<file path="src/rtl/carry_pulse_sched.sv">
// Round-robin scheduler sharing one down-counter among NREQ requesters; emits a
// registered carry/done pulse at terminal count. Define CARRY_PULSE_SCHED_CNT_EN to enable the carry tally.
module carry_pulse_sched #(
    parameter int NREQ = 4,
    parameter int CW   = 16
) (
    input  logic               clk,
    input  logic               resetn,
    input  logic [NREQ-1:0]    req,
    input  logic [NREQ*CW-1:0] len,
    output logic [NREQ-1:0]    grant,
    output logic               busy,
    output logic               carry,
    output logic [NREQ-1:0]    done,
    output logic [CW-1:0]      cur_cnt,
    output logic [15:0]        carry_cnt,
    output logic [1:0]         dbg_state
);

    localparam int PW = (NREQ > 1) ? $clog2(NREQ) : 1;
    localparam logic [PW-1:0] LAST_IDX = PW'(NREQ - 1);

    localparam logic [1:0] ST_IDLE  = 2'd0;
    localparam logic [1:0] ST_COUNT = 2'd1;
    localparam logic [1:0] ST_DONE  = 2'd2;

    // Handshake: req is a level sampled only in IDLE; once accepted, grant holds
    // from the next cycle through the DONE cycle regardless of req or len.
    logic [1:0]      state_q, state_d;
    logic [PW-1:0]   ptr_q, ptr_d;
    logic [NREQ-1:0] grant_q, grant_d;
    logic            busy_q, busy_d;
    logic            carry_q, carry_d;
    logic [NREQ-1:0] done_q, done_d;
    logic [CW-1:0]   cnt_q, cnt_d;

    logic            sel_valid;
    logic [PW-1:0]   sel_idx;
    logic [CW-1:0]   sel_len;
    int              rr_idx;

    // Scan offsets from high to low so the closest set bit at/after ptr wins.
    always_comb begin
        sel_valid = 1'b0;
        sel_idx   = '0;
        rr_idx    = 0;
        for (int k = NREQ - 1; k >= 0; k--) begin
            rr_idx = int'(ptr_q) + k;
            if (rr_idx >= NREQ) rr_idx = rr_idx - NREQ;
            if (req[rr_idx]) begin
                sel_valid = 1'b1;
                sel_idx   = PW'(rr_idx);
            end
        end
    end

    assign sel_len = len[int'(sel_idx)*CW +: CW];

    always_comb begin
        state_d = state_q;
        ptr_d   = ptr_q;
        grant_d = grant_q;
        busy_d  = busy_q;
        carry_d = 1'b0;
        done_d  = '0;
        cnt_d   = cnt_q;
        case (state_q)
            ST_IDLE: begin
                grant_d = '0;
                busy_d  = 1'b0;
                if (sel_valid) begin
                    state_d = ST_COUNT;
                    grant_d = NREQ'(1) << sel_idx;
                    busy_d  = 1'b1;
                    cnt_d   = (sel_len == '0) ? CW'(1) : sel_len;
                    ptr_d   = (sel_idx == LAST_IDX) ? '0 : sel_idx + 1'b1;
                end
            end
            ST_COUNT: begin
                if (cnt_q == CW'(1)) begin
                    state_d = ST_DONE;
                    cnt_d   = '0;
                    carry_d = 1'b1;
                    done_d  = grant_q;
                end else begin
                    cnt_d = cnt_q - 1'b1;
                end
            end
            ST_DONE: begin
                state_d = ST_IDLE;
                grant_d = '0;
                busy_d  = 1'b0;
            end
            default: begin
                state_d = ST_IDLE;
                grant_d = '0;
                busy_d  = 1'b0;
                cnt_d   = '0;
            end
        endcase
    end

    always_ff @(posedge clk or negedge resetn) begin
        if (!resetn) begin
            state_q <= ST_IDLE;
            ptr_q   <= '0;
            grant_q <= '0;
            busy_q  <= 1'b0;
            carry_q <= 1'b0;
            done_q  <= '0;
            cnt_q   <= '0;
        end else begin
            state_q <= state_d;
            ptr_q   <= ptr_d;
            grant_q <= grant_d;
            busy_q  <= busy_d;
            carry_q <= carry_d;
            done_q  <= done_d;
            cnt_q   <= cnt_d;
        end
    end

`ifdef CARRY_PULSE_SCHED_CNT_EN
    logic [15:0] carry_cnt_q, carry_cnt_d;

    always_comb carry_cnt_d = carry_cnt_q + {15'd0, carry_d};

    always_ff @(posedge clk or negedge resetn) begin
        if (!resetn) carry_cnt_q <= '0;
        else         carry_cnt_q <= carry_cnt_d;
    end

    assign carry_cnt = carry_cnt_q;
`else
    assign carry_cnt = 16'd0;
`endif

    assign grant     = grant_q;
    assign busy      = busy_q;
    assign carry     = carry_q;
    assign done      = done_q;
    assign cur_cnt   = cnt_q;
    assign dbg_state = state_q;

endmodule

</file>
<file path="config.mk">
export PLATFORM = ihp-sg13g2
export DESIGN_NAME = carry_pulse_sched
export DESIGN_NICKNAME = d
export VERILOG_FILES = /design/src/rtl/carry_pulse_sched.sv
export SDC_FILE = /design/constraint.sdc
export NUM_CORES = 1
export LEC_CHECK = 0
export ABC_AREA = 1
export BUFFER_PORTS_ARGS = -buffer_cell sg13g2_buf_2
export CAP_MARGIN = 20
export CORE_MARGIN = 30
export CORE_UTILIZATION = 30
export CTS_BUF_LIST = sg13g2_buf_4 sg13g2_buf_8
export CTS_CLUSTER_SIZE = 7
export DETAILED_ROUTE_END_ITERATION = 8
export RECOVER_POWER = 25
export SYNTH_ARGS = -nofsm -noshare
export SYNTH_HDL_FRONTEND = slang
export SYNTH_SLANG_ARGS = --single-unit
</file>
<file path="constraint.sdc">
create_clock -name clk -period 4 [get_ports clk]
set_input_delay 0.4 -clock clk [delete_from_list [all_inputs] [get_ports clk]]
set_output_delay 0.4 -clock clk [all_outputs]
set_load 0.01 [all_outputs]
</file>
==> flow_summary.yaml, run 1 <==
sta:
  relSlewSlack_pct: 82.8
  fmax_mhz: 439
  worst_pin_slew_ns: 0.431
  hold_violations: 0
  finClkSkew_ns: 0.00430
  rsz0062_at_grt: "false"
  setup_viol: 0
  drv_fanout: 0
  setup_tns_ns: 0
  finalCritPeriodShare_pct: 56.9
  drv_slew: 0
  fin_crit_ns: 2.28
placement:
  post-dp-hpwl_um: 11500
  globalplace.congestion: 0.601
  post_dp_cell_area_um2: 5250
  port-buffer-count: 97
worst_setup_path:
  worstReg2RegEnd: "cur_cnt[0]"
  reg2regPathDepth: 20
  cp.arrival_ns: 2.38
  critPathMaxFanout: 8
  cp.required_ns: 4.10
  cp-end-kind: "flop"
  cpPeakStageDelay_ns: 0.27
  rrSetupSlack_ns: 1.72
  path_cells: "buf_1 > nor2_2 > nor2_2 > inv_1 > a21oi_2 > nand3_1 > nand2_2 > buf_1 > nand2_2 > buf_1 > nor2b_1 > nor2_1 > nand2_1 > nor2_1 > nand2_1 > nor2_1 > nand2_1 > nand2_1 > nand2_1 > a21oi_1"
  cp_num_buf_inv: 4
  crit_top_cell: "nand2_1"
  worstSetupPathType: "flop to flop"
  cp_top_family: "simple AND/OR/NAND/NOR gates"
  timing.rr.start: "ptr_q[0]"
  start_kind: "flop"
  cp_slowest_cell: "dfrbpq_1"
drt:
  finalWirelength_um: 13200
  drtPass1Iterations: 4
  viasPerCell: 5.38
  drtIter0Drc: 156
  drc: 0
  via_count: 2640
  wl_metal3_um: 6770
  wl_metal4_um: 162
  wl_per_cell_um: 26.8
  drtAntennaViolNets: 0
  wl_metal2_um: 6240
grt:
  grtUsageTotal_pct: 5.34
  overflow: 0
  grt_start_max_net_pins: 9
  grt_antenna_before_repair: 0
  grt_pass1_vias: 2894
  grt_pass1_wl_um: 19500
clock_tree:
  cts.sinks: 30
  clkTransAtPathRegs_ns: 0.04
  clk_latency_ns: 0.22
  cts_setup_buffers: 0
  ctsResizeCount: 0
  cts_tree: "done"
  htree_levels: 3
  clockBufferDepth: 2
  cts_root_buf: "buf_4"
  postCtsHoldBufs: 0
  cts_buffers: 9
hold_path:
  hp-start: "grant[2]"
  hold_path_end: "done[2]"
  hp-class: "flop to flop"
  hold_depth: 2
final_layout:
  antennaDiodeCount: 0
  nNetsFinal: 561
  layout_commonest_cell: "nand2_1"
  final_layout_size_suffix_gt1_share_pct: 26.1
  layout_common_cells: "nand2_1, buf_2, nor2_1, inv_1, dfrbpq_1"
  stdcell_area_um2: 5390
  areaGrowthSynthToFinish_pct: 23.0
die:
  io-pin-count: 114
  die_width_um: 181
  start_util_pct: 31.0
  die_y_um: 181
  die_area_um2: 32700
  floorplan.core_area_um2: 14100
  nWellTaps: 0
  num_rows: 31
power:
  pwr_density_cell_nw_per_um2: 119
  leakage_nw: 568
  ir_worst_vdd_mv: 1.24
synth:
  synth.distinct_cells: 28
  synth_top_area_share_pct: 33.5
  synthCells: 376
  syn_area_um2: 4380
  yosys_register_bits: 30
  yosysWarnings: 1
  ys_seq_area_share_pct: 33.5
  yosysTopAreaCell: "dfrbpq_1"
  yosys-top-cells-area: "dfrbpq_1, nand2_1, nor2_1"
  avgSynthCellArea_um2: 11.7
job:
  cap_violations: 0
outcome:
  status: "completed"
routing by layer:
layer   global-route usage, %  up-vias  share of wire [%]
Metal5                      0        -                  0
Metal4                      0        0                1.2
Metal3                   10.0       35                 51
Metal2                   11.4     1181                 47
Metal1                      -     1424                  -
cell type report:
class,instances,area (µm²)
fillers,940,8730
multi-input cells,283,2430
flip-flops and latches,30,1470
repair buffers,118,1030
inverters,33,203
clock buffers,9,131
tie cells,16,116
clock inverters,2,10.9
flip-flops by register name, summed over array words and instances, names as in the netlist:
register,flops
busy,1
carry,1
cur_cnt,16
dbg_state,2
done,4
grant,4
ptr_q,2
report_power, final:
part,internal (mW),switching [mW]
Sequential,0.379,0.000599
Combinational,0.0442,0.0597
Clock,0.0836,0.0719
Yosys cell counts:
| library cell | number |
|---|---|
| dfrbpq_1 | 30 |
| a21oi_2 | 2 |
| and2_1 | 1 |
| mux2_1 | 1 |
| nor2_1 | 40 |
| nor2_2 | 8 |
| xnor2_1 | 5 |
| nor4_1 | 3 |
| buf_1 | 22 |
| a21o_1 | 2 |
| inv_1 | 28 |
| nand4_1 | 2 |
| buf_8 | 3 |
| nor2b_1 | 25 |
| nand3_1 | 27 |
| inv_2 | 1 |
| nand2b_1 | 4 |
| nand2_2 | 8 |
| buf_2 | 3 |
| a21oi_1 | 17 |
| xor2_1 | 1 |
| buf_4 | 1 |
| nor3_1 | 1 |
| nand2_1 | 104 |
| a22oi_1 | 15 |
| tielo | 1 |
| o21ai_1 | 17 |
| inv_4 | 4 |
stage by stage:
stage          setup slack, ns  instances  power (mW)  hold slack [ns]  utilization [%]
2_1_floorplan             2.37        391       0.451            0.301                -
3_3_place_gp              1.82        480       0.484            0.290             37.2
3_5_place_dp              1.66        480       0.487            0.294             37.2
4_1_cts                   1.72        491       0.643            0.306             38.2
5_1_grt                   1.44        491       0.671            0.323             38.2
6_report                  1.72        491       0.640            0.308             38.2
worst reg2reg max path, delay by kind of cell, from the launching register on:
kind	cells	stage delay (ns)
compound gates	2	0.14
buf+inv	4	0.61
flops	1	0.27
simple gates	14	1.17
how the worst max path moves through the flow:
stage | end | cells past startpoint | from | slack (ns)
after floorplan | cur_cnt[0] | 20 | req[2] | 2.37
after global placement | cur_cnt[0] | 19 | req[2] | 1.82
after detailed placement | cur_cnt[0] | 21 | req[0] | 1.66
after CTS | cur_cnt[0] | 20 | ptr_q[0] | 1.72
after global routing | cur_cnt[0] | 20 | ptr_q[0] | 1.44
final | cur_cnt[0] | 20 | ptr_q[0] | 1.72
cell families after synthesis:
| family | after synthesis | synth area share [%] |
|---|---|---|
| simple gates | 223 | 41.1 |
| compound gates | 53 | 12.0 |
| xor+xnor | 6 | 1.99 |
| flops | 30 | 33.5 |
| buf+inv | 62 | 10.8 |
| other cells | 1 | 0.166 |
| mux | 1 | 0.414 |
No activity file was read; power rests on OpenSTA's default activity.
==> run 2: changes to the inputs <==
==> constraint.sdc (replaced) <==
create_clock -name clk -period 2.1 [get_ports clk]
set_input_delay 0.21 -clock clk [delete_from_list [all_inputs] [get_ports clk]]
set_output_delay 0.21 -clock clk [all_outputs]
set_load 0.01 [all_outputs]
==> flow_summary.yaml, run 2 (synthesis gave the netlist of run 1 again) <==
worst_setup_path:
  cp.required_ns: 2.20
  worstSetupPathType: "flop to flop"
  cp_slowest_cell: "dfrbpq_2"
  cp_top_family: "simple AND/OR/NAND/NOR gates"
  crit_top_cell: "nand2_1"
  critPathMaxFanout: 8
  cp.arrival_ns: 1.97
  path_cells: "buf_4 > xor2_1 > nand2_1 > nand3_1 > nand2_1 > nand2_2 > nand2_2 > nand2_2 > buf_2 > nor2b_1 > nor2_1 > nand2_1 > nor2_1 > nand2_1 > nor2_1 > nand2_1 > nand2_1 > nand2_1 > a21oi_1"
  start_kind: "flop"
  cp_num_buf_inv: 2
  cp-end-kind: "flop"
  cpPeakStageDelay_ns: 0.22
sta:
  fmax_mhz: 533
  setup_tns_ns: 0
  worst_pin_slew_ns: 0.442
  finClkSkew_ns: 0.00597
  drv_slew: 0
  setup_viol: 0
  finalCritPeriodShare_pct: 89.3
  relSlewSlack_pct: 82.4
  fin_crit_ns: 1.87
  hold_violations: 0
  rsz0062_at_grt: "false"
  drv_fanout: 0
grt:
  grtUsageTotal_pct: 5.35
  overflow: 0
  grt_pass1_wl_um: 19300
  grt_pass1_vias: 2755
  grt_antenna_before_repair: 0
  grt_start_max_net_pins: 9
die:
  die_area_um2: 32700
  num_rows: 31
  io-pin-count: 114
  die_width_um: 181
  floorplan.core_area_um2: 14100
  start_util_pct: 31.0
  nWellTaps: 0
  die_y_um: 181
drt:
  wl_metal4_um: 168
  viasPerCell: 5.26
  drtIter0Drc: 114
  wl_metal2_um: 6300
  drc: 0
  wl_metal3_um: 6780
  via_count: 2613
  drtPass1Iterations: 4
  finalWirelength_um: 13200
  wl_per_cell_um: 26.7
  drtAntennaViolNets: 0
power:
  leakage_nw: 559
  pwr_density_cell_nw_per_um2: 225
  ir_worst_vdd_mv: 7.07
placement:
  post_dp_cell_area_um2: 5320
  port-buffer-count: 97
  globalplace.congestion: 0.595
  post-dp-hpwl_um: 11600
clock_tree:
  clockBufferDepth: 2
  cts_buffers: 9
  postCtsHoldBufs: 0
  cts_root_buf: "buf_4"
  clk_latency_ns: 0.22
  cts_tree: "done"
  cts.sinks: 30
  clkTransAtPathRegs_ns: 0.04
  htree_levels: 3
final_layout:
  layout_commonest_cell: "nand2_1"
  nNetsFinal: 567
  areaGrowthSynthToFinish_pct: 24.9
  final_layout_size_suffix_gt1_share_pct: 26.2
  antennaDiodeCount: 0
  stdcell_area_um2: 5470
  layout_common_cells: "nand2_1, buf_2, nor2_1, inv_1, dfrbpq_1"
  largest_register_ffs: 16
outcome:
  status: "completed"
hold_path:
  hp-class: "input pin to async pin"
job:
  cap_violations: 0
## run 2: changes by cell type in the layout (fill, tap and decap cells not counted)
cell and delta:
dfrbpq_2 +1, dfrbpq_1 -1, buf_2 -2, buf_1 +5
buf_8 +2, buf_4 +1
## run 2: final cells by class
type                    count  area [µm²]
clock inverters             2        10.9
tie cells                  16         116
flip-flops and latches     30        1470
repair buffers            124        1110
clock buffers               9         131
multi-input cells         283        2430
fillers                   959        8640
inverters                  33         203
## run 2: repair_timing
action                     in CTS  in global routing
hold endpoints to repair        0                  0
gates resized for setup         0                  3
setup endpoints to repair       0                  1
setup buffers                   0                  2
## run 2: layer usage
metal   GRT usage (%)  vias up  part of all wire [%]
Metal1              -     1438                     -
Metal2           11.8     1136                    48
Metal3           9.77       39                    51
Metal4              0        0                   1.3
Metal5              0        -                     0
## run 2: final timing paths
check                      startpoint  cells after the start  slack (ns)         end
setup / recovery             ptr_q[0]                     19        0.23  cur_cnt[0]
hold / removal                 resetn                      1        0.27  cur_cnt[7]
setup reg to reg             ptr_q[0]                     19        0.23  cur_cnt[0]
hold reg to reg              grant[3]                      2        0.30     done[3]
max in group asynchronous      resetn                      3        1.34     done[2]
min in group clk             grant[3]                      2        0.30     done[3]
## run 2: through the flow
stage	utilization (%)	hold slack, ns	total power, mW	setup WS [ns]	instances
finish	38.8	0.266	1.23	0.225	497
global route	38.8	0.260	1.29	0.0445	497
CTS	38.7	0.195	1.24	0.140	495
detailed placement	37.7	0.293	0.937	0.151	484
global placement	37.7	0.290	0.932	0.260	484
floorplan	-	0.301	0.859	0.584	391
## run 2: power by group
group          switching [mW]  internal (mW)
combinational           0.118         0.0922
sequential            0.00113          0.722
clock                   0.138          0.159
total                   0.257          0.973
==> run 3: changes to the inputs <==
--- a/config.mk
+++ b/config.mk
@@ -5,14 +5,15 @@
 export SDC_FILE = /design/constraint.sdc
 export NUM_CORES = 1
 export LEC_CHECK = 0
-export ABC_AREA = 1
 export BUFFER_PORTS_ARGS = -buffer_cell sg13g2_buf_2
-export CAP_MARGIN = 20
+export CELL_PAD_IN_SITES_DETAIL_PLACEMENT = 1
+export CELL_PAD_IN_SITES_GLOBAL_PLACEMENT = 2
 export CORE_MARGIN = 30
 export CORE_UTILIZATION = 30
 export CTS_BUF_LIST = sg13g2_buf_4 sg13g2_buf_8
 export CTS_CLUSTER_SIZE = 7
 export DETAILED_ROUTE_END_ITERATION = 8
+export PLACE_DENSITY_LB_ADDON = 0.1
 export RECOVER_POWER = 25
 export SYNTH_ARGS = -nofsm -noshare
 export SYNTH_HDL_FRONTEND = slang
==> flow_summary.yaml, run 3 <==
outcome:
  status: "completed"
grt:
  grt_antenna_before_repair: 0
  use_metal2_pct: 11.4
  grt_pass1_wl_um: 17700
  grt_pass1_vias: 2347
  overflow: 0
  metal4_usage_pct: 0
  grt_start_max_net_pins: 9
  metal3_usage_pct: 11.5
  grtUsageTotal_pct: 5.74
  grt_busiest_layer: "Metal3"
die:
  num_rows: 29
  die_y_um: 172
  io-pin-count: 114
  die_area_um2: 29600
  floorplan.core_area_um2: 12200
  die_width_um: 172
  nWellTaps: 0
  start_util_pct: 30.8
synth:
  yosysTopAreaCell: "dfrbpq_1"
  post-synth-top-count-cell: "dfrbpq_1"
  synth_flop_cell: "dfrbpq_1"
  syn_area_um2: 3760
  yosysWarnings: 1
  synth_top_area_share_pct: 39.1
  avgSynthCellArea_um2: 16.9
  synthCells: 223
  ys_seq_area_share_pct: 39.1
  yosys-top-cells-area: "dfrbpq_1, mux4_1, buf_1"
  synth.distinct_cells: 31
  yosys_register_bits: 30
  synth_common_cells: "dfrbpq_1, buf_1, a21oi_1"
clock_tree:
  postCtsHoldBufs: 0
  cts_tree: "done"
  htree_levels: 3
  cts_buffers: 9
  cts_root_buf: "buf_4"
  cts_setup_buffers: 0
  clk_latency_ns: 0.23
  clkTransAtPathRegs_ns: 0.04
  ctsResizeCount: 0
  clockBufferDepth: 2
  cts.sinks: 30
placement:
  globalplace.congestion: 0.631
  port-buffer-count: 97
  post-dp-hpwl_um: 10700
  dp_cells: 329
  post-place-ws_ns: 0.388
  post_dp_cell_area_um2: 4680
sta:
  fin_ws_ns: 0.476
  setup_viol: 0
  fin_crit_ns: 1.62
  drv_slew: 0
  relSlewSlack_pct: 84.3
  setup_tns_ns: 0
  rsz0062_at_grt: "false"
  fmax_mhz: 616
  drv_fanout: 0
  finalCritPeriodShare_pct: 77.3
  hold_violations: 0
  finClkSkew_ns: 0.00278
  worst_pin_slew_ns: 0.393
final_layout:
  fin_cells: 340
  fillers: 912
  areaGrowthSynthToFinish_pct: 27.9
  ff_latch_area_um2: 1470
  final_layout_size_suffix_gt1_share_pct: 32.6
  multi_input_area_um2: 1990
  antennaDiodeCount: 0
  stdcell_area_um2: 4810
  largest_register_ffs: 16
  layout_commonest_cell: "buf_2"
  final_util_pct: 39.4
  nNetsFinal: 410
  layout_common_cells: "buf_2, dfrbpq_1, buf_1, a21oi_1, o21ai_1"
drt:
  drtIter0Drc: 111
  viasPerCell: 5.79
  drtAntennaViolNets: 0
  drtPass1Iterations: 4
  wl_metal3_um: 7000
  wl_per_cell_um: 36.7
  wl_metal4_um: 58
  via_count: 1970
  finalWirelength_um: 12500
  drc: 0
  wl_metal2_um: 5400
worst_setup_path:
  worstSetupPathType: "flop to flop"
  cp.required_ns: 2.20
  start_kind: "flop"
  cp.arrival_ns: 1.72
  rrSetupSlack_ns: 0.48
  cp-end-kind: "flop"
  critPathMaxFanout: 4
power:
  ir_worst_vdd_mv: 3.39
  pwr_density_cell_nw_per_um2: 534
  leakage_nw: 452
hold_path:
  hp-class: "input pin to async pin"
job:
  cap_violations: 0
-- run 3: changes by cell type in the layout (fill, tap and decap cells not counted), moves of 5 or more --
| cell | previous run | this run |
|---|---|---|
| mux4_1 | 0 | 16 |
| nor2b_1 | 25 | 1 |
| nand2_1 | 104 | 17 |
| nor2_1 | 40 | 13 |
| nand2_2 | 8 | 0 |
| and2_1 | 1 | 7 |
| inv_1 | 30 | 13 |
| nor3_1 | 1 | 6 |
| nand3_1 | 27 | 4 |
| a22oi_1 | 15 | 7 |
| nor2_2 | 8 | 0 |
-- run 3: cells by family after synthesis --
group / after synthesis / share of synthesized area [%]
AO/OA/AOI/OAI: 53 / 13.9
XOR/XNOR: 11 / 4.24
buffers and inverters: 39 / 7.86
flip-flops: 30 / 39.1
multiplexers: 18 / 17.2
other: 1 / 0.193
AND/OR/NAND/NOR: 71 / 17.6
-- run 3: final cells by class --
class,instances,share of cell area [%]
multi-input combinational,153,41.3
sequential,30,30.5
inverter,11,1.24
clock inverter,2,0.226
timing repair buffer,119,21.5
clock buffer,9,2.71
tie,16,2.41
-- run 3: report_power, final --
group	total (mW)	internal [mW]	switching, mW
logic	1.08	0.588	0.489
clock network	0.304	0.159	0.144
registers	1.19	1.05	0.142
-- run 3: worst max-delay path: stages, from the launching register on --
cell and delay [ns]:
dfrbpq_1 0.22, or4_1 0.26, nor4_1 0.22, nand3_1 0.24
nor3_1 0.31, a22oi_1 0.15, o21ai_1 0.10
-- run 3: path summary, 6_finish.rpt --
kind / cells past startpoint / to / startpoint
worst max-delay path: 6 / cur_cnt[15] / cur_cnt[8]
worst min register to register: 1 / done[3] / grant[3]
min in group clk: 1 / done[3] / grant[3]
max in group asynchronous: 3 / ptr_q[1] / resetn
worst max register to register: 6 / cur_cnt[15] / cur_cnt[8]
worst min-delay path: 1 / cur_cnt[10] / resetn
-- run 3: per-layer routing --
layer | up-vias | part of all wire [%]
Metal5 | - | 0
Metal4 | 0 | 0.47
Metal3 | 12 | 56
Metal2 | 912 | 43
Metal1 | 1046 | -
-- run 3: metrics by stage --
stage / hold WS, ns / power, mW
floorplan: 0.291 / 1.94
global placement: 0.274 / 2.28
detailed placement: 0.278 / 2.29
CTS: 0.210 / 2.60
global route: 0.277 / 2.73
finish: 0.268 / 2.57
